--- src/rtl/riscv_mem_sequencer_pkg.sv ---
// Shared definitions for the RV32 memory sequencer: state encoding, access
// width codes, fault cause codes, reset instruction word and alignment helper.
// Pure package, no logic.
package riscv_mem_sequencer_pkg;

  typedef enum logic [2:0] {
    S_FETCH  = 3'd0,
    S_EXEC   = 3'd1,
    S_DATA   = 3'd2,
    S_COMMIT = 3'd3,
    S_FAULT  = 3'd4
  } state_e;

  localparam logic [1:0] W_BYTE = 2'd0;
  localparam logic [1:0] W_HALF = 2'd1;
  localparam logic [1:0] W_WORD = 2'd2;
  localparam logic [1:0] W_NONE = 2'd3;

  localparam logic [1:0] CAUSE_NONE    = 2'd0;
  localparam logic [1:0] CAUSE_FETCH   = 2'd1;
  localparam logic [1:0] CAUSE_DATA    = 2'd2;
  localparam logic [1:0] CAUSE_TIMEOUT = 2'd3;

  // addi x0, x0, 0
  localparam logic [31:0] NOP_INSN = 32'h0000_0013;

  // Halfwords need an even address, words a 4-byte aligned one; bytes never fault.
  function automatic logic misaligned(input logic [1:0] width, input logic [1:0] off);
    return ((width == W_HALF) && off[0]) || ((width == W_WORD) && (off != 2'b00));
  endfunction

endpackage

--- src/rtl/riscv_mem_sequencer_if.sv ---
// Core-side and memory-side signals of the sequencer bundled in one interface.
// master = the sequencer itself, slave = the core plus memory around it.
// No logic; direction only.
interface riscv_mem_sequencer_if #(
  parameter int COUNT_WIDTH = 32
);
  // core side
  logic [31:0]            instruction_address;
  logic [31:0]            instruction_data;
  logic [31:0]            data_address;
  logic [1:0]             data_width;
  logic [31:0]            data_out;
  logic                   data_read;
  logic                   data_write;
  logic [31:0]            data_in;
  logic                   core_stall;
  logic                   core_wait;
  // memory side
  logic                   mem_req;
  logic                   mem_we;
  logic [29:0]            mem_addr;
  logic [3:0]             mem_be;
  logic [31:0]            mem_wdata;
  logic [31:0]            mem_rdata;
  logic                   mem_ready;
  // status
  logic                   fault;
  logic [1:0]             fault_cause;
  logic [COUNT_WIDTH-1:0] instret;

  modport master (
    input  instruction_address, data_address, data_width, data_out,
           data_read, data_write, core_stall, mem_rdata, mem_ready,
    output instruction_data, data_in, core_wait, mem_req, mem_we,
           mem_addr, mem_be, mem_wdata, fault, fault_cause, instret
  );

  modport slave (
    output instruction_address, data_address, data_width, data_out,
           data_read, data_write, core_stall, mem_rdata, mem_ready,
    input  instruction_data, data_in, core_wait, mem_req, mem_we,
           mem_addr, mem_be, mem_wdata, fault, fault_cause, instret
  );

endinterface

--- src/rtl/riscv_mem_sequencer_lanes.sv ---
// Byte-lane steering: byte enables and shifted store data, plus load alignment.
// Purely combinational, zero latency.
// No flow control; the caller decides when the results are used.
module riscv_mem_sequencer_lanes
  import riscv_mem_sequencer_pkg::*;
(
  input  logic [1:0]  width_i,
  input  logic [1:0]  wr_off_i,
  input  logic [31:0] wdata_i,
  input  logic [1:0]  rd_off_i,
  input  logic [31:0] rdata_i,
  output logic [3:0]  be_o,
  output logic [31:0] wdata_o,
  output logic [31:0] rdata_o
);

  // Enables from width and byte offset; data moved by whole bytes.
  always_comb begin
    be_o = 4'b0000;
    case (width_i)
      W_BYTE:  be_o = 4'b0001 << wr_off_i;
      W_HALF:  be_o = 4'b0011 << wr_off_i;
      W_WORD:  be_o = 4'b1111;
      default: be_o = 4'b0000;
    endcase
    wdata_o = wdata_i << {wr_off_i, 3'b000};
    rdata_o = rdata_i >> {rd_off_i, 3'b000};
  end

endmodule

--- src/rtl/riscv_mem_sequencer.sv ---
// Steps a single-cycle RV32 core through FETCH/EXEC/[DATA]/COMMIT on one memory port.
// Latency: 2 cycles per ALU instruction, 4 per load/store with zero-wait memory.
// Backpressure: mem_ready stretches FETCH/DATA (with timeout), core_stall holds EXEC/COMMIT.
module riscv_mem_sequencer
  import riscv_mem_sequencer_pkg::*;
#(
  parameter int MEM_TIMEOUT = 255,
  parameter int COUNT_WIDTH = 32
) (
  input logic                  clock,
  input logic                  reset,
  riscv_mem_sequencer_if.master bus
);

  localparam int TW = (MEM_TIMEOUT < 2) ? 1 : $clog2(MEM_TIMEOUT + 1);
  localparam logic [TW-1:0] TO_LAST = TW'((MEM_TIMEOUT > 0) ? (MEM_TIMEOUT - 1) : 0);

  state_e                 state_q, state_d;
  logic [31:0]            instr_q, instr_d;
  logic [31:0]            din_q, din_d;
  logic [COUNT_WIDTH-1:0] instret_q, instret_d;
  logic [1:0]             cause_q, cause_d;
  logic [TW-1:0]          to_q, to_d;
  logic                   we_q, we_d;
  logic [29:0]            addr_q, addr_d;
  logic [3:0]             be_q, be_d;
  logic [31:0]            wdata_q, wdata_d;
  logic [1:0]             off_q, off_d;

  logic                   mem_req;
  logic                   core_wait;
  logic                   access;
  logic [3:0]             lane_be;
  logic [31:0]            lane_wdata;
  logic [31:0]            lane_rdata;

  riscv_mem_sequencer_lanes u_lanes (
    .width_i  (bus.data_width),
    .wr_off_i (bus.data_address[1:0]),
    .wdata_i  (bus.data_out),
    .rd_off_i (off_q),
    .rdata_i  (bus.mem_rdata),
    .be_o     (lane_be),
    .wdata_o  (lane_wdata),
    .rdata_o  (lane_rdata)
  );

  assign access = (bus.data_read || bus.data_write) && (bus.data_width != W_NONE);

  // Next-state, request and core handshake; timeout overrides the phase result.
  always_comb begin
    state_d   = state_q;
    instr_d   = instr_q;
    din_d     = din_q;
    instret_d = instret_q;
    cause_d   = cause_q;
    to_d      = to_q;
    we_d      = we_q;
    addr_d    = addr_q;
    be_d      = be_q;
    wdata_d   = wdata_q;
    off_d     = off_q;
    mem_req   = 1'b0;
    core_wait = 1'b1;

    case (state_q)
      S_FETCH: begin
        if (bus.instruction_address[1:0] != 2'b00) begin
          state_d = S_FAULT;
          cause_d = CAUSE_FETCH;
        end else begin
          mem_req = 1'b1;
          if (bus.mem_ready) begin
            instr_d = bus.mem_rdata;
            state_d = S_EXEC;
          end
        end
      end
      S_EXEC: begin
        if (!access) begin
          core_wait = bus.core_stall;
          if (!bus.core_stall) begin
            instret_d = instret_q + COUNT_WIDTH'(1);
            state_d   = S_FETCH;
          end
        end else if (misaligned(bus.data_width, bus.data_address[1:0])) begin
          state_d = S_FAULT;
          cause_d = CAUSE_DATA;
        end else begin
          // read+write together resolves to a write
          we_d    = bus.data_write;
          addr_d  = bus.data_address[31:2];
          be_d    = lane_be;
          wdata_d = lane_wdata;
          off_d   = bus.data_address[1:0];
          state_d = S_DATA;
        end
      end
      S_DATA: begin
        mem_req = 1'b1;
        if (bus.mem_ready) begin
          din_d   = we_q ? 32'h0 : lane_rdata;
          state_d = S_COMMIT;
        end
      end
      S_COMMIT: begin
        core_wait = bus.core_stall;
        if (!bus.core_stall) begin
          instret_d = instret_q + COUNT_WIDTH'(1);
          state_d   = S_FETCH;
        end
      end
      default: begin
        state_d = S_FAULT;
      end
    endcase

    // Count unanswered request cycles; zero timeout disables the check.
    if (mem_req && !bus.mem_ready && (MEM_TIMEOUT != 0)) begin
      if (to_q == TO_LAST) begin
        state_d = S_FAULT;
        cause_d = CAUSE_TIMEOUT;
        to_d    = '0;
      end else begin
        to_d = to_q + TW'(1);
      end
    end else begin
      to_d = '0;
    end
  end

  // State and datapath registers; reset drops any request in flight.
  always_ff @(posedge clock or posedge reset) begin
    if (reset) begin
      state_q   <= S_FETCH;
      instr_q   <= NOP_INSN;
      din_q     <= 32'h0;
      instret_q <= '0;
      cause_q   <= CAUSE_NONE;
      to_q      <= '0;
      we_q      <= 1'b0;
      addr_q    <= 30'h0;
      be_q      <= 4'h0;
      wdata_q   <= 32'h0;
      off_q     <= 2'b00;
    end else begin
      state_q   <= state_d;
      instr_q   <= instr_d;
      din_q     <= din_d;
      instret_q <= instret_d;
      cause_q   <= cause_d;
      to_q      <= to_d;
      we_q      <= we_d;
      addr_q    <= addr_d;
      be_q      <= be_d;
      wdata_q   <= wdata_d;
      off_q     <= off_d;
    end
  end

  // Fetch drives pc fields, DATA drives the registered access; reset gates the request.
  assign bus.mem_req          = mem_req && !reset;
  assign bus.mem_we           = (state_q == S_DATA) && we_q;
  assign bus.mem_addr         = (state_q == S_DATA) ? addr_q : bus.instruction_address[31:2];
  assign bus.mem_be           = (state_q == S_DATA) ? be_q : 4'hF;
  assign bus.mem_wdata        = (state_q == S_DATA) ? wdata_q : 32'h0;
  assign bus.core_wait        = core_wait || reset;
  assign bus.instruction_data = instr_q;
  assign bus.data_in          = din_q;
  assign bus.fault            = (cause_q != CAUSE_NONE);
  assign bus.fault_cause      = cause_q;
  assign bus.instret          = instret_q;

endmodule

--- src/flat_wrapper.sv ---
// flat-port wrapper written by rule: the top's interface ports become plain ports
module riscv_mem_sequencer_flat import riscv_mem_sequencer_pkg::*;
#(
  parameter int MEM_TIMEOUT = 255,
  parameter int COUNT_WIDTH = 32
)
  (clock, reset, bus_instruction_address, bus_data_address, bus_data_width, bus_data_out, bus_data_read, bus_data_write, bus_core_stall, bus_mem_rdata, bus_mem_ready, bus_instruction_data, bus_data_in, bus_core_wait, bus_mem_req, bus_mem_we, bus_mem_addr, bus_mem_be, bus_mem_wdata, bus_fault, bus_fault_cause, bus_instret);
  riscv_mem_sequencer_if #(.COUNT_WIDTH(COUNT_WIDTH)) bus_i ();
  input logic clock;
  input logic reset;
  input wire logic [$bits(bus_i.instruction_address)-1:0] bus_instruction_address;
  input wire logic [$bits(bus_i.data_address)-1:0] bus_data_address;
  input wire logic [$bits(bus_i.data_width)-1:0] bus_data_width;
  input wire logic [$bits(bus_i.data_out)-1:0] bus_data_out;
  input wire logic [$bits(bus_i.data_read)-1:0] bus_data_read;
  input wire logic [$bits(bus_i.data_write)-1:0] bus_data_write;
  input wire logic [$bits(bus_i.core_stall)-1:0] bus_core_stall;
  input wire logic [$bits(bus_i.mem_rdata)-1:0] bus_mem_rdata;
  input wire logic [$bits(bus_i.mem_ready)-1:0] bus_mem_ready;
  output wire logic [$bits(bus_i.instruction_data)-1:0] bus_instruction_data;
  output wire logic [$bits(bus_i.data_in)-1:0] bus_data_in;
  output wire logic [$bits(bus_i.core_wait)-1:0] bus_core_wait;
  output wire logic [$bits(bus_i.mem_req)-1:0] bus_mem_req;
  output wire logic [$bits(bus_i.mem_we)-1:0] bus_mem_we;
  output wire logic [$bits(bus_i.mem_addr)-1:0] bus_mem_addr;
  output wire logic [$bits(bus_i.mem_be)-1:0] bus_mem_be;
  output wire logic [$bits(bus_i.mem_wdata)-1:0] bus_mem_wdata;
  output wire logic [$bits(bus_i.fault)-1:0] bus_fault;
  output wire logic [$bits(bus_i.fault_cause)-1:0] bus_fault_cause;
  output wire logic [$bits(bus_i.instret)-1:0] bus_instret;
  assign bus_i.instruction_address = bus_instruction_address;
  assign bus_i.data_address = bus_data_address;
  assign bus_i.data_width = bus_data_width;
  assign bus_i.data_out = bus_data_out;
  assign bus_i.data_read = bus_data_read;
  assign bus_i.data_write = bus_data_write;
  assign bus_i.core_stall = bus_core_stall;
  assign bus_i.mem_rdata = bus_mem_rdata;
  assign bus_i.mem_ready = bus_mem_ready;
  assign bus_instruction_data = bus_i.instruction_data;
  assign bus_data_in = bus_i.data_in;
  assign bus_core_wait = bus_i.core_wait;
  assign bus_mem_req = bus_i.mem_req;
  assign bus_mem_we = bus_i.mem_we;
  assign bus_mem_addr = bus_i.mem_addr;
  assign bus_mem_be = bus_i.mem_be;
  assign bus_mem_wdata = bus_i.mem_wdata;
  assign bus_fault = bus_i.fault;
  assign bus_fault_cause = bus_i.fault_cause;
  assign bus_instret = bus_i.instret;
  riscv_mem_sequencer #(.MEM_TIMEOUT(MEM_TIMEOUT), .COUNT_WIDTH(COUNT_WIDTH)) u_core (.clock(clock), .reset(reset), .bus(bus_i));
endmodule
--- config.mk ---
export PLATFORM = asap7
export DESIGN_NAME = riscv_mem_sequencer_flat
export DESIGN_NICKNAME = d
export VERILOG_FILES = /design/src/rtl/riscv_mem_sequencer_pkg.sv /design/src/rtl/riscv_mem_sequencer_if.sv /design/src/rtl/riscv_mem_sequencer_lanes.sv /design/src/rtl/riscv_mem_sequencer.sv /design/src/flat_wrapper.sv
export SDC_FILE = /design/constraint.sdc
export NUM_CORES = 1
export LEC_CHECK = 0
export ABC_AREA = 1
export BUFFER_PORTS_ARGS = -buffer_cell BUFx2_ASAP7_75t_R
export CORE_MARGIN = 1.5
export CORE_UTILIZATION = 45
export CORNER = BC
export CTS_CLUSTER_SIZE = 40
export DETAILED_ROUTE_END_ITERATION = 8
export PLACE_DENSITY = 0.8
export SKIP_LAST_GASP = 1
export SYNTH_ARGS = -nofsm -noshare
export SYNTH_HDL_FRONTEND = slang
export SYNTH_SLANG_ARGS = --single-unit
--- constraint.sdc ---
# times in ps, capacitances in fF
create_clock -name clock -period 2830 [get_ports clock]
set_clock_uncertainty 10 [all_clocks]
set_input_delay 849 -clock clock [delete_from_list [all_inputs] [get_ports clock]]
set_output_delay 849 -clock clock [all_outputs]
set_load 10 [all_outputs]
--- asap7_excerpts/config.mk ---
# Excerpt of asap7/config.mk
# A value set with ?= is a default, which the design's own settings replace.
export DONT_USE_CELLS          = *x1p*_ASAP7* *xp*_ASAP7*
export DONT_USE_CELLS          += SDF* ICG*
export IO_PLACER_H             ?= M4
export IO_PLACER_V             ?= M5
export PLACE_DENSITY ?= 0.60
export MIN_ROUTING_LAYER       ?= M2
export MIN_CLK_ROUTING_LAYER   ?= M4
export MAX_ROUTING_LAYER       ?= M7
--- asap7_excerpts/tech.lef ---
# Excerpt of asap7/lef/asap7_tech_1x_201209.lef
LAYER M1
  TYPE ROUTING ;
  DIRECTION VERTICAL ;
  PITCH 0.036 ;
  WIDTH 0.018 ;
END M1
LAYER M2
  TYPE ROUTING ;
  DIRECTION HORIZONTAL ;
  WIDTH 0.018 ;
  PITCH 0.045 0.036 ;
END M2
LAYER M3
  TYPE ROUTING ;
  DIRECTION VERTICAL ;
  PITCH 0.036 ;
  WIDTH 0.018 ;
END M3
LAYER M4
  TYPE ROUTING ;
  DIRECTION HORIZONTAL ;
  PITCH 0.048 ;
  WIDTH 0.024 ;
END M4
LAYER M5
  TYPE ROUTING ;
  DIRECTION VERTICAL ;
  PITCH 0.048 ;
  WIDTH 0.024 ;
END M5
LAYER M6
  TYPE ROUTING ;
  DIRECTION HORIZONTAL ;
  PITCH 0.064 ;
  WIDTH 0.032 ;
END M6
LAYER M7
  TYPE ROUTING ;
  DIRECTION VERTICAL ;
  PITCH 0.064 ;
  WIDTH 0.032 ;
  TYPE ROUTING ;
  DIRECTION VERTICAL ;
END M7
# Excerpt of asap7/lef/asap7sc7p5t_28_R_1x_220121a.lef
SITE asap7sc7p5t
  CLASS CORE ;
  SIZE 0.054 BY 0.270 ;
END asap7sc7p5t
--- asap7_excerpts/setRC.tcl ---
# Excerpt of asap7/setRC.tcl
# kohm/um and fF/um, for estimates until the routed wires are extracted.
set_layer_rc -layer M2 -resistance 4.62311E-02 -capacitance 1.84542E-01
set_layer_rc -layer M3 -resistance 3.63251E-02 -capacitance 1.53955E-01
set_layer_rc -layer M4 -resistance 2.03083E-02 -capacitance 1.89434E-01
set_layer_rc -layer M5 -resistance 1.93005E-02 -capacitance 1.71593E-01
set_layer_rc -layer M6 -resistance 1.18619E-02 -capacitance 1.76146E-01
set_layer_rc -layer M7 -resistance 1.25311E-02 -capacitance 1.47030E-01
set_wire_rc -signal -resistance 3.23151E-02 -capacitance 1.73323E-01
set_wire_rc -clock -resistance 5.13971E-02 -capacitance 1.44549E-01
--- asap7_excerpts/cells.lib ---
/* Excerpt of the cell library that the flow read, with its values unchanged. It holds, for a
   selection of cell families, the type with the most total area after synthesis (run 1). Some cells
   of the worst setup path after synthesis (run 1) are included. Delay tables are given for some
   arcs of that path, cut to the rows and columns near its slews and loads. Units and nominal
   conditions, the same in each file, are given once. Other cells, attributes and tables are
   omitted. */
/* asap7/lib/NLDM/asap7sc7p5t_AO_RVT_FF_nldm_211120.lib.gz */
library (asap7sc7p5t_AO_RVT_FF_nldm_211120) {
  delay_model : table_lookup;
  capacitive_load_unit (1,ff);
  leakage_power_unit : "1pW";
  time_unit : "1ps";
  voltage_unit : "1V";
  nom_temperature : 0;
  nom_voltage : 0.77;
  operating_conditions (PVT_0P77V_0C) {
    process : 1;
    temperature : 0;
    voltage : 0.77;
  }
  cell (AO21x1_ASAP7_75t_R) {
    area : 0.08748;
    leakage_power () {
      value : 82.0151;
    }
    pin (Y) {
      direction : output;
      function : "(A1 * A2) + (B)";
    }
    pin (A1) {
      direction : input;
      capacitance : 0.620008;
    }
    pin (A2) {
      direction : input;
      capacitance : 0.634173;
    }
    pin (B) {
      direction : input;
      capacitance : 0.634463;
    }
  }
}
/* asap7/lib/NLDM/asap7sc7p5t_INVBUF_RVT_FF_nldm_220122.lib.gz */
library (asap7sc7p5t_INVBUF_RVT_FF_nldm_211120) {
  lu_table_template (delay_template_7x7_x1) {
    variable_1 : input_net_transition;
    variable_2 : total_output_net_capacitance;
  }
  cell (INVx1_ASAP7_75t_R) {
    area : 0.04374;
    leakage_power () {
      value : 32.6162;
    }
    pin (Y) {
      direction : output;
      function : "!A";
      timing () {
        related_pin : "A";
        timing_sense : negative_unate;
        timing_type : combinational;
        cell_fall (delay_template_7x7_x1) {
          index_1 ("5, 10");
          index_2 ("11.52, 23.04, 46.08");
          values ( \
            "29.7051, 56.2699, 109.458", \
            "31.2557, 57.8164, 110.967" \
          );
        }
      }
    }
    pin (A) {
      direction : input;
      capacitance : 0.683716;
    }
  }
}
/* asap7/lib/NLDM/asap7sc7p5t_SIMPLE_RVT_FF_nldm_211120.lib.gz */
library (asap7sc7p5t_SIMPLE_RVT_FF_nldm_250407) {
  lu_table_template (delay_template_7x7) {
    variable_1 : input_net_transition;
    variable_2 : total_output_net_capacitance;
  }
  cell (NAND2x1_ASAP7_75t_R) {
    area : 0.08748;
    pin (Y) {
      direction : output;
      function : "(!A) + (!B)";
      timing () {
        related_pin : "A";
        timing_sense : negative_unate;
        timing_type : combinational;
        cell_rise (delay_template_7x7) {
          index_1 ("160, 320");
          index_2 ("2.88, 5.76, 11.52");
          values ( \
            "46.4897, 61.2265, 84.8613", \
            "65.6682, 85.2453, 116.418" \
          );
        }
      }
    }
    pin (A) {
      direction : input;
      capacitance : 1.07898;
    }
    pin (B) {
      direction : input;
      capacitance : 1.08055;
    }
  }
  cell (NOR2x1_ASAP7_75t_R) {
    area : 0.08748;
    cell_leakage_power : 45.8729;
    leakage_power () {
      value : 45.8729;
    }
    pin (Y) {
      direction : output;
      function : "(!A * !B)";
    }
    pin (A) {
      direction : input;
      capacitance : 1.08944;
    }
    pin (B) {
      direction : input;
      capacitance : 1.10419;
    }
  }
}
/* asap7/lib/NLDM/asap7sc7p5t_SEQ_RVT_FF_nldm_220123.lib */
library (asap7sc7p5t_SEQ_RVT_FF_nldm_220123) {
  cell (DFFASRHQNx1_ASAP7_75t_R) {
    area : 0.37908;
    leakage_power () {
      value : 190.671;
    }
    pin (QN) {
      direction : output;
      function : "IQN";
    }
    pin (CLK) {
      direction : input;
      capacitance : 0.503152;
    }
    pin (D) {
      direction : input;
      capacitance : 0.623429;
    }
    pin (RESETN) {
      direction : input;
      capacitance : 0.802909;
    }
    pin (SETN) {
      direction : input;
      capacitance : 1.16446;
    }
    ff (IQN,IQNN) {
      clear : "!SETN";
      clocked_on : "CLK";
      next_state : "!D";
      preset : "!RESETN";
    }
  }
}
[Word level (Yosys, flattened, before mapping)]
Index checks and enable logic that the tools add are counted.
Storage, ports and cells
  bits of input ports: 136
  register bits after elaboration: 178
  word-level logic and storage cells: 77
  output and inout port bits: 168
Cells by class
  equal/unequal tests: 8
  reduce and logical (&&, ||, !) cells: 21
  shifts and indexed selects: 4
  multiplexer cells: 29
  add/sub/neg operators: 2
  bitwise logic cells: 2
Operator list (number)
  $mux W32: 4
  $pmux W32 S2: 1
  $add A32 B1 Y32 const B: 1
  $shl A32 B5 Y32: 1
  $shr A32 B5 Y32: 1
  $mux W30: 1
  $mux W3: 8
  $mux W8: 2
  $pmux W3 S4: 1
  $pmux W4 S3: 1
  $mux W2: 5
  $add A8 B1 Y8 const B: 1
  $eq A8 B8 Y1 const B: 1
  $reduce_bool A2 Y1: 4
  $eq A3 B2 Y1 const B: 2
  $logic_and A1 B1 Y1: 6
  $reduce_and A3 Y1: 2
  $mux W4: 1
  $ne A2 B2 Y1 const B: 2
  $pmux W1 S2: 2
  $pmux W2 S2: 1
  $reduce_and A2 Y1: 2
  $shl A1 B2 Y4 const A: 1
  $shl A2 B2 Y4 const A: 1
  9 further kinds: 14

[Depth between registers and ports, before layout]
Gate-level depths: netlist (run 1).
  word-level depth: 8
  gate-level depth with buffers: 10
  mapped depth without buffers: 8

[Modules after synthesis]
Synthesis (run 1) repeated with hierarchy kept, for this count alone.
Unflattened totals
  cell total of the unflattened synthesis: 1205
  area, all modules: 163.354 µm²
Modules (own cells, without submodules)
  riscv_mem_sequencer: sequential area each 67.476 µm², cells an instance 908, instances 1, area each 132.197 µm²
  riscv_mem_sequencer_lanes: sequential area each 0.000 µm², cells an instance 297, instances 1, area each 31.157 µm²

[Least setup slack after synthesis (run 1)]
OpenSTA, ideal clock, no wires.
  path kind: input to output
  start point: input port reset
  end point: output port bus_core_wait
  arrival time: 1365.9 ps
  cell stages on the path: 2
  path buffers: 0
  path slack: 605.1 ps
  data required time: 1971.0 ps
  path through: INVx1 > NAND2x1
On the way
  longest elaborated chain between the ends: 1
RTL lines
  from (decl): line flat_wrapper.sv:10  | input logic reset;
  $logic_or A1 B1 Y1: line riscv_mem_sequencer.sv:167  | assign bus.core_wait = core_wait || reset;
  to (decl): line flat_wrapper.sv:22  | output wire logic [$bits(bus_i.core_wait)-1:0] bus_core_wait;
Every way passes these cells.

[Worst setup path after layout (run 1)]
  start point: input port bus_data_width[0]
  end point: output port bus_core_wait
On the way
  longest elaborated chain between the ends: 5
RTL lines
  from (decl): line flat_wrapper.sv:13  | input wire logic [$bits(bus_i.data_width)-1:0] bus_data_width;
  $ne A2 B2 Y1: line riscv_mem_sequencer.sv:48  | assign access = (bus.data_read || bus.data_write) && (bus.data_width != W_NONE);
  $logic_and A1 B1 Y1: line riscv_mem_sequencer.sv:48
  $mux W1: line riscv_mem_sequencer.sv:80  | if (!access) begin
  $pmux W1 S2: line riscv_mem_sequencer.sv:66  | case (state_q)
  $logic_or A1 B1 Y1: line riscv_mem_sequencer.sv:167
Every way passes these cells.

[Use of the excerpt's cells after synthesis (run 1)]
Cells by type
  DFFASRHQNx1: number 178, area of all instances 67.476 µm²
  NOR2x1: number 201, area of all instances 17.583 µm²
  AO21x1: number 162, area of all instances 14.172 µm²
  INVx1: number 175, area of all instances 7.654 µm²
  NAND2x1: number 69, area of all instances 6.036 µm²
  other types (29): number 344, area of all instances 37.660 µm²
  total: number 1129, area of all instances 150.582 µm²

[Worst setup path after synthesis (run 1), arc by arc]
OpenSTA, ideal clock, no wires.
Launch
  path kind: input to output
  arrival at the input port: 849.0 ps
Arc by arc
  INVx1: timing arc A -> Y, edges rise -> fall, slew at the input 0.0 ps, load 145.22 fF, arc delay 337.0 ps, output arrival 1186.0 ps
  NAND2x1: timing arc A -> Y, edges fall -> rise, slew at the input 708.1 ps, load 10.00 fF, arc delay 179.9 ps, output arrival 1365.9 ps
At the end point
  arrival time: 1365.9 ps
  data required time: 1971.0 ps
  path slack: 605.1 ps

==> results of run 1 <==
-- kinds of logic (layout without fill, tap and decap cells) --
family | after synthesis | count (layout) | synth area share, %
AO/OA/AOI/OAI | 286 | 286 | 19.1
XOR/XNOR | 21 | 21 | 2.24
buffers and inverters | 238 | 519 | 8.78
flip-flops | 178 | 178 | 44.8
other | 1 | 178 | 0.0290
AND/OR/NAND/NOR | 405 | 405 | 25.0
-- flip-flops by register name, indices dropped and copies added, names as in the netlist --
name and cells:
u_core.be_q 4, u_core.bus.data_in 32, u_core.addr_q 30, u_core.bus.instret 32
u_core.we_q 1, u_core.state_q 3, u_core.bus.instruction_data 32, u_core.off_q 2
u_core.bus.fault_cause 2, u_core.to_q 8, u_core.wdata_q 32
-- synthesized netlist by cell type --
| master | n | share of area, % |
|---|---|---|
| OR2x2 | 7 | 0.41 |
| OA21x2 | 19 | 1.3 |
| NOR3x1 | 10 | 1.1 |
| BUFx6f | 3 | 0.29 |
| AOI21x1 | 28 | 2.2 |
| OAI21x1 | 24 | 1.9 |
| XOR2x2 | 21 | 2.2 |
| OA211x2 | 8 | 0.62 |
| BUFx3 | 14 | 0.81 |
| OAI22x1 | 8 | 0.77 |
| NAND2x2 | 5 | 0.48 |
| AO32x1 | 8 | 0.62 |
| AO21x1 | 162 | 9.4 |
| TIEHIx1 | 1 | 0.029 |
| OA22x2 | 1 | 0.097 |
| INVx1 | 175 | 5.1 |
| DFFASRHQNx1 | 178 | 45 |
| NOR2x1 | 201 | 12 |
| AO221x1 | 1 | 0.097 |
| AOI211x1 | 1 | 0.12 |
| AND3x1 | 40 | 2.3 |
| AO22x1 | 16 | 1.4 |
| BUFx2 | 37 | 1.8 |
| BUFx4f | 1 | 0.077 |
| INVx2 | 4 | 0.15 |
| OR4x1 | 14 | 0.95 |
| AND4x1 | 4 | 0.27 |
| INVx3 | 1 | 0.048 |
| NOR2x2 | 4 | 0.39 |
| BUFx12f | 3 | 0.52 |
| NAND2x1 | 69 | 4.0 |
| AO21x2 | 10 | 0.68 |
| NAND3x1 | 10 | 1.1 |
| AND2x2 | 41 | 2.4 |
-- power groups by stage --
stage	Clock [mW]	Sequential [mW]	Combinational (mW)
finish	0.0833	0.0748	0.0299
global route	0.0871	0.0750	0.0313
CTS	0.0842	0.0749	0.0298
detailed placement	0	0.0765	0.0297
global placement	0	0.0764	0.0295
floorplan	0	0.0764	0.0229
-- through the flow --
stage,cells,setup WS (ps)
after detailed placement,1689,961
after global placement,1688,962
after floorplan,1306,605
after CTS,1721,960
after global routing,1721,953
final,1721,960
-- per-layer routing --
metal / share of wire (%) / GRT usage (%) / vias up
M1: - / - / 4305
M5: 5.7 / 3.58 / 4
M7: 0 / 0 / -
M2: 34 / 21.2 / 6247
M6: 0 / 0 / 4
M3: 48 / 19.8 / 782
M4: 12 / 3.67 / 200
-- final cells by class --
cell class | count | area, sq um
Clock inverter | 9 | 0.802
Tap cell | 134 | 3.91
Inverter | 180 | 8.00
Clock buffer | 23 | 4.49
Timing Repair Buffer | 307 | 22.7
Multi-Input combinational cell | 712 | 69.8
Tie cell | 178 | 7.79
Sequential cell | 178 | 67.5
Fill cell | 1726 | 145
-- worst paths after layout --
path / cells past startpoint / from / end / slack, ps
worst max-delay path: 7 / bus_data_width[0] / bus_core_wait / 960
worst min-delay path: 1 / u_core.bus.data_in[19] / u_core.bus.data_in[19] / 28
worst max register to register: 9 / u_core.state_q[2] / u_core.addr_q[26] / 2476
worst min register to register: 1 / u_core.bus.data_in[19] / u_core.bus.data_in[19] / 28
max in group asynchronous: 3 / reset / u_core.wdata_q[29] / 1842
min in group asynchronous: 2 / reset / u_core.bus.instruction_data[25] / 813
-- layout by cell type, fill, tap and decap left out, types with 3 or more instances in the layout --
| cell | synthesis | final |
|---|---|---|
| AND2x2 | 41 | 41 |
| AND3x1 | 40 | 40 |
| AND4x1 | 4 | 4 |
| AO21x1 | 162 | 162 |
| AO21x2 | 10 | 10 |
| AO22x1 | 16 | 16 |
| AO32x1 | 8 | 8 |
| AOI21x1 | 28 | 28 |
| BUFx10 | 0 | 16 |
| BUFx12 | 0 | 3 |
| BUFx2 | 37 | 304 |
| BUFx3 | 14 | 3 |
| DFFASRHQNx1 | 178 | 178 |
| INVx1 | 175 | 173 |
| INVx2 | 4 | 5 |
| INVx3 | 1 | 3 |
| INVx4 | 0 | 6 |
| NAND2x1 | 69 | 69 |
| NAND2x2 | 5 | 5 |
| NAND3x1 | 10 | 10 |
| NOR2x1 | 201 | 201 |
| NOR2x2 | 4 | 4 |
| NOR3x1 | 10 | 10 |
| OA211x2 | 8 | 8 |
| OA21x2 | 19 | 19 |
| OAI21x1 | 24 | 24 |
| OAI22x1 | 8 | 8 |
| OR2x2 | 7 | 7 |
| OR4x1 | 14 | 14 |
| TIEHIx1 | 1 | 178 |
| XOR2x2 | 21 | 21 |
-- worst reg2reg max path: stages (launching register included) --
cell	delay, ps
DFFASRHQNx1	56
INVx2	17
NOR2x2	11
NAND2x1	18
NOR2x2	20
NAND2x2	44
INVx3	59
BUFx16f	48
NOR2x1	42
AO21x1	15
==> impl_metrics.tcl, run 1 <==
set metrics [dict create \
    status "complete, no violations" \
    cts_hold_buffers 0 \
    synth_area_sq_um 151 \
    hold_class "reg -> reg" \
    timing.final.crit_share_pct 66.1 \
    critPathKind "in -> out" \
    worst-path-buf-inv 3 \
    ir_worst_vdd_uv 501 \
    avgSynthCellArea_sq_um 0.133 \
    drc 0 \
    p_sw_share_pct 30.8 \
    cts_made_buffers 17 \
    end_kind "primary output" \
    cp.required_ps 1971 \
    drt_iter0_markers 232 \
    grtUsageTotal_pct 9.84 \
    die_h_um 21.3 \
    crit_fanout 15 \
    switching_power_uw 57.9 \
    drt-total-wl_um 3750 \
    rsz0062_at_grt "false" \
    overflow 0 \
    grt_pass1_wl_um 5740 \
    chipWidth_um 21.3 \
    dieArea_sq_um 453 \
    placed_cell_area_sq_um 180 \
    insertion_delay_ps 65 \
    wl_per_cell_um 2.18 \
    setup_viol 0 \
    worst_pin_slew_ps 215 \
    start_kind "primary input" \
    fin_tns_setup_ps 0 \
    htree_levels 4 \
    cts_max_path_buffers 2 \
    drv_cap 0 \
    cp_top_family "buffers and inverters" \
    powerDensity_nw_per_um2 1020 \
    power.total_uw 188 \
    dr_wl_m3_um 1810 \
    first_global_vias 10600 \
    finalHoldViolCount 0 \
    vias_per_cell 6.71 \
    synthCells 1129 \
    io_pins 304 \
    clock.fmax_ghz 0.535 \
    synth_seq_cells 178 \
    cts_resized 0 \
    cellLeakagePower_nw 96.6 \
    routed-via-count 11500 \
    cts_root_buf "BUFx4" \
    worstPathCellList "BUFx2, NAND2x1, INVx1, NOR2x1, AOI21x1, NAND2x1, BUFx2" \
    wl_m4_um 434 \
    diodes 0 \
    io_buffers 303 \
    p_seq_share_pct 39.8 \
    clkTransAtPathRegs_ps 12 \
    area_growth_pct 22.8 \
    drv_slew 0 \
    start_util_pct 45.6 \
    max_slew_margin_pct 32.9 \
    core_sq_um 330 \
    fin_crit_ps 1870 \
    ant_nets 0 \
    cp.arrival_ps 1011 \
    holdWs_ps 28.2 \
    fin_util_pct 56.0 \
    share_comb_of_total_power_pct 15.9 \
    clkPwrFrac_pct 44.3 \
    cpPeakStageDelay_ps 47 \
    drt_pass1_iterations 4 \
    post_synth_num_cell_types 34 \
    gp_congestion 0.563 \
    cts.sinks 178 \
    grt_max_degree 86 \
    rows 67 \
    final_area_sq_um 185 \
    yosys_warnings 1 \
    post_cts.repair.setup_buffers 0 \
    dp_hpwl_um 2920 \
    crit_slowest_cell "AOI21x1" \
    cts_tree "built" \
    drt-m2-wl_um 1290 \
    yosysSeqAreaShare_pct 44.8 \
    drive_gt1_share_pct 29.1 \
    nets 1710 \
    p_int_uw 130 \
]
(Power assumes the default switching activity.)
==> run 2, diff against run 1 <==
- clock period: 2830 -> 1845 ps (I/O delays scaled with it)
==> run 2 against run 1 <==
  * Critical path depth is the same
  * Global-route usage is 0.11 points higher
  * Sequential share of layout area fell by 0.17 points
  * Clock power grew 50%
  * Largest cell class unchanged
  * Largest power group unchanged
==> impl_metrics.tcl, run 2 (same netlist as run 1, synthesis figures left out) <==
set metrics [dict create \
    ir_worst_vdd_uv 686 \
    hold_depth 1 \
    io_pins 304 \
    wl_per_cell_um 2.19 \
    drive_gt1_share_pct 29.2 \
    core_sq_um 330 \
    path_depth 7 \
    rows 67 \
    switching_power_uw 89.2 \
    nets 1712 \
    grt_max_degree 86 \
    drv_slew 0 \
    first_global_vias 10800 \
    share_comb_of_total_power_pct 16.3 \
    p_int_uw 197 \
    fin_util_pct 56.3 \
    cp_top_family "buffers and inverters" \
    hold_class "reg -> reg" \
    fin_crit_ps 1276 \
    cts_root_buf "BUFx4" \
    cts_resized 0 \
    nFillCells 1759 \
    vias_per_cell 6.65 \
    rsz0062_at_grt "false" \
    die_h_um 21.3 \
    ff2ff_path_depth 9 \
    drv_cap 0 \
    crit_fanout 15 \
    cts_tree "built" \
    worstPathCellList "BUFx2, NAND2x1, INVx1, NOR2x1, AOI21x1, NAND2x1, BUFx2" \
    max_slew_margin_pct 33.3 \
    gp_congestion 0.577 \
    htree_levels 4 \
    cts_hold_buffers 0 \
    overflow 0 \
    insertion_delay_ps 66 \
    end_kind "primary output" \
    layout_common_cells "BUFx2, NOR2x1, DFFASRHQNx1, TIEHIx1, INVx1" \
    dp_hpwl_um 2940 \
    cp.arrival_ps 712 \
    p_sw_share_pct 31.2 \
    cellLeakagePower_nw 97.1 \
    dieArea_sq_um 453 \
    powerDensity_nw_per_um2 1540 \
    drt_pass1_iterations 4 \
    start_kind "primary input" \
    grtUsageTotal_pct 9.95 \
    critPathKind "in -> out" \
    status "complete, no violations" \
    drt_iter0_markers 220 \
    worst-path-buf-inv 3 \
    clock.fmax_ghz 0.784 \
    io_buffers 303 \
    setup_viol 0 \
    post_cts.repair.setup_buffers 0 \
    crit_slowest_cell "AOI21x1" \
    final_common_cell "BUFx2" \
    start_util_pct 45.6 \
    cts_made_buffers 17 \
    ant_nets 0 \
    area_growth_pct 23.4 \
    timing.final.crit_share_pct 69.1 \
    grt_pass1_wl_um 5820 \
    cp.required_ps 1282 \
    chipWidth_um 21.3 \
    finalHoldViolCount 0 \
    diodes 0 \
    routed-via-count 11400 \
    drc 0 \
    worst_pin_slew_ps 213 \
    fin_tns_setup_ps 0 \
    clkPwrFrac_pct 43.6 \
    clkTransAtPathRegs_ps 12 \
    cts_max_path_buffers 2 \
    p_seq_share_pct 40.1 \
    cpPeakStageDelay_ps 46 \
    cts.sinks 178 \
    drt-total-wl_um 3780 \
    holdWs_ps 28.2 \
]
run 2: cell types whose count changed in the layout (fill, tap and decap cells not counted), sizes merged:
cell and change:
BUF +1, CKINVDC +2, INV -2
run 2: power by group through the flow:
stage	clock, mW	sequential [mW]	combinational (mW)
after global placement	0	0.117	0.0452
final	0.125	0.115	0.0465
after detailed placement	0	0.117	0.0457
after floorplan	0	0.117	0.0351
after global routing	0.130	0.115	0.0487
after CTS	0.126	0.115	0.0458
run 2: layout make-up:
class                           instances  area, sq um  area share (%)
Clock inverter                          9         1.25           0.675
Tie cell                              178         7.79            4.19
Tap cell                              134         3.91            2.10
Multi-Input combinational cell        712         69.8            37.6
Clock buffer                           22         4.26            2.29
Timing Repair Buffer                  309         23.3            12.5
Sequential cell                       178         67.5            36.3
Inverter                              180         8.00            4.31
run 2: metrics by stage:
| step | setup slack, ps | std cells | area [sq um] | total power, mW |
|---|---|---|---|---|
| 4_1_cts | 568 | 1720 | 185 | 0.287 |
| 3_5_place_dp | 568 | 1689 | 180 | 0.163 |
| 5_1_grt | 562 | 1722 | 186 | 0.294 |
| 6_report | 569 | 1722 | 186 | 0.286 |
| 2_1_floorplan | 211 | 1306 | 158 | 0.152 |
| 3_3_place_gp | 567 | 1688 | 179 | 0.162 |
run 2: worst paths after layout:
kind                                   startpoint                               to  slack, ps
max in group asynchronous                   reset               u_core.wdata_q[11]       1223
max                             bus_data_width[0]                    bus_core_wait        569
min                        u_core.bus.data_in[21]           u_core.bus.data_in[21]         28
max reg2reg                     u_core.state_q[2]                u_core.addr_q[11]       1492
min in group asynchronous                   reset  u_core.bus.instruction_data[25]        477
min reg2reg                u_core.bus.data_in[21]           u_core.bus.data_in[21]         28
run 2: routing by layer:
metal	share of wire, %	routed length (um)	vias to the layer above	GRT usage, %
M7	0	0	-	0
M6	0	0	6	0
M5	6.4	242	6	4.14
M4	12	454	201	3.78
M3	48	1810	826	20.1
M2	34	1270	6101	20.8
M1	-	-	4308	-
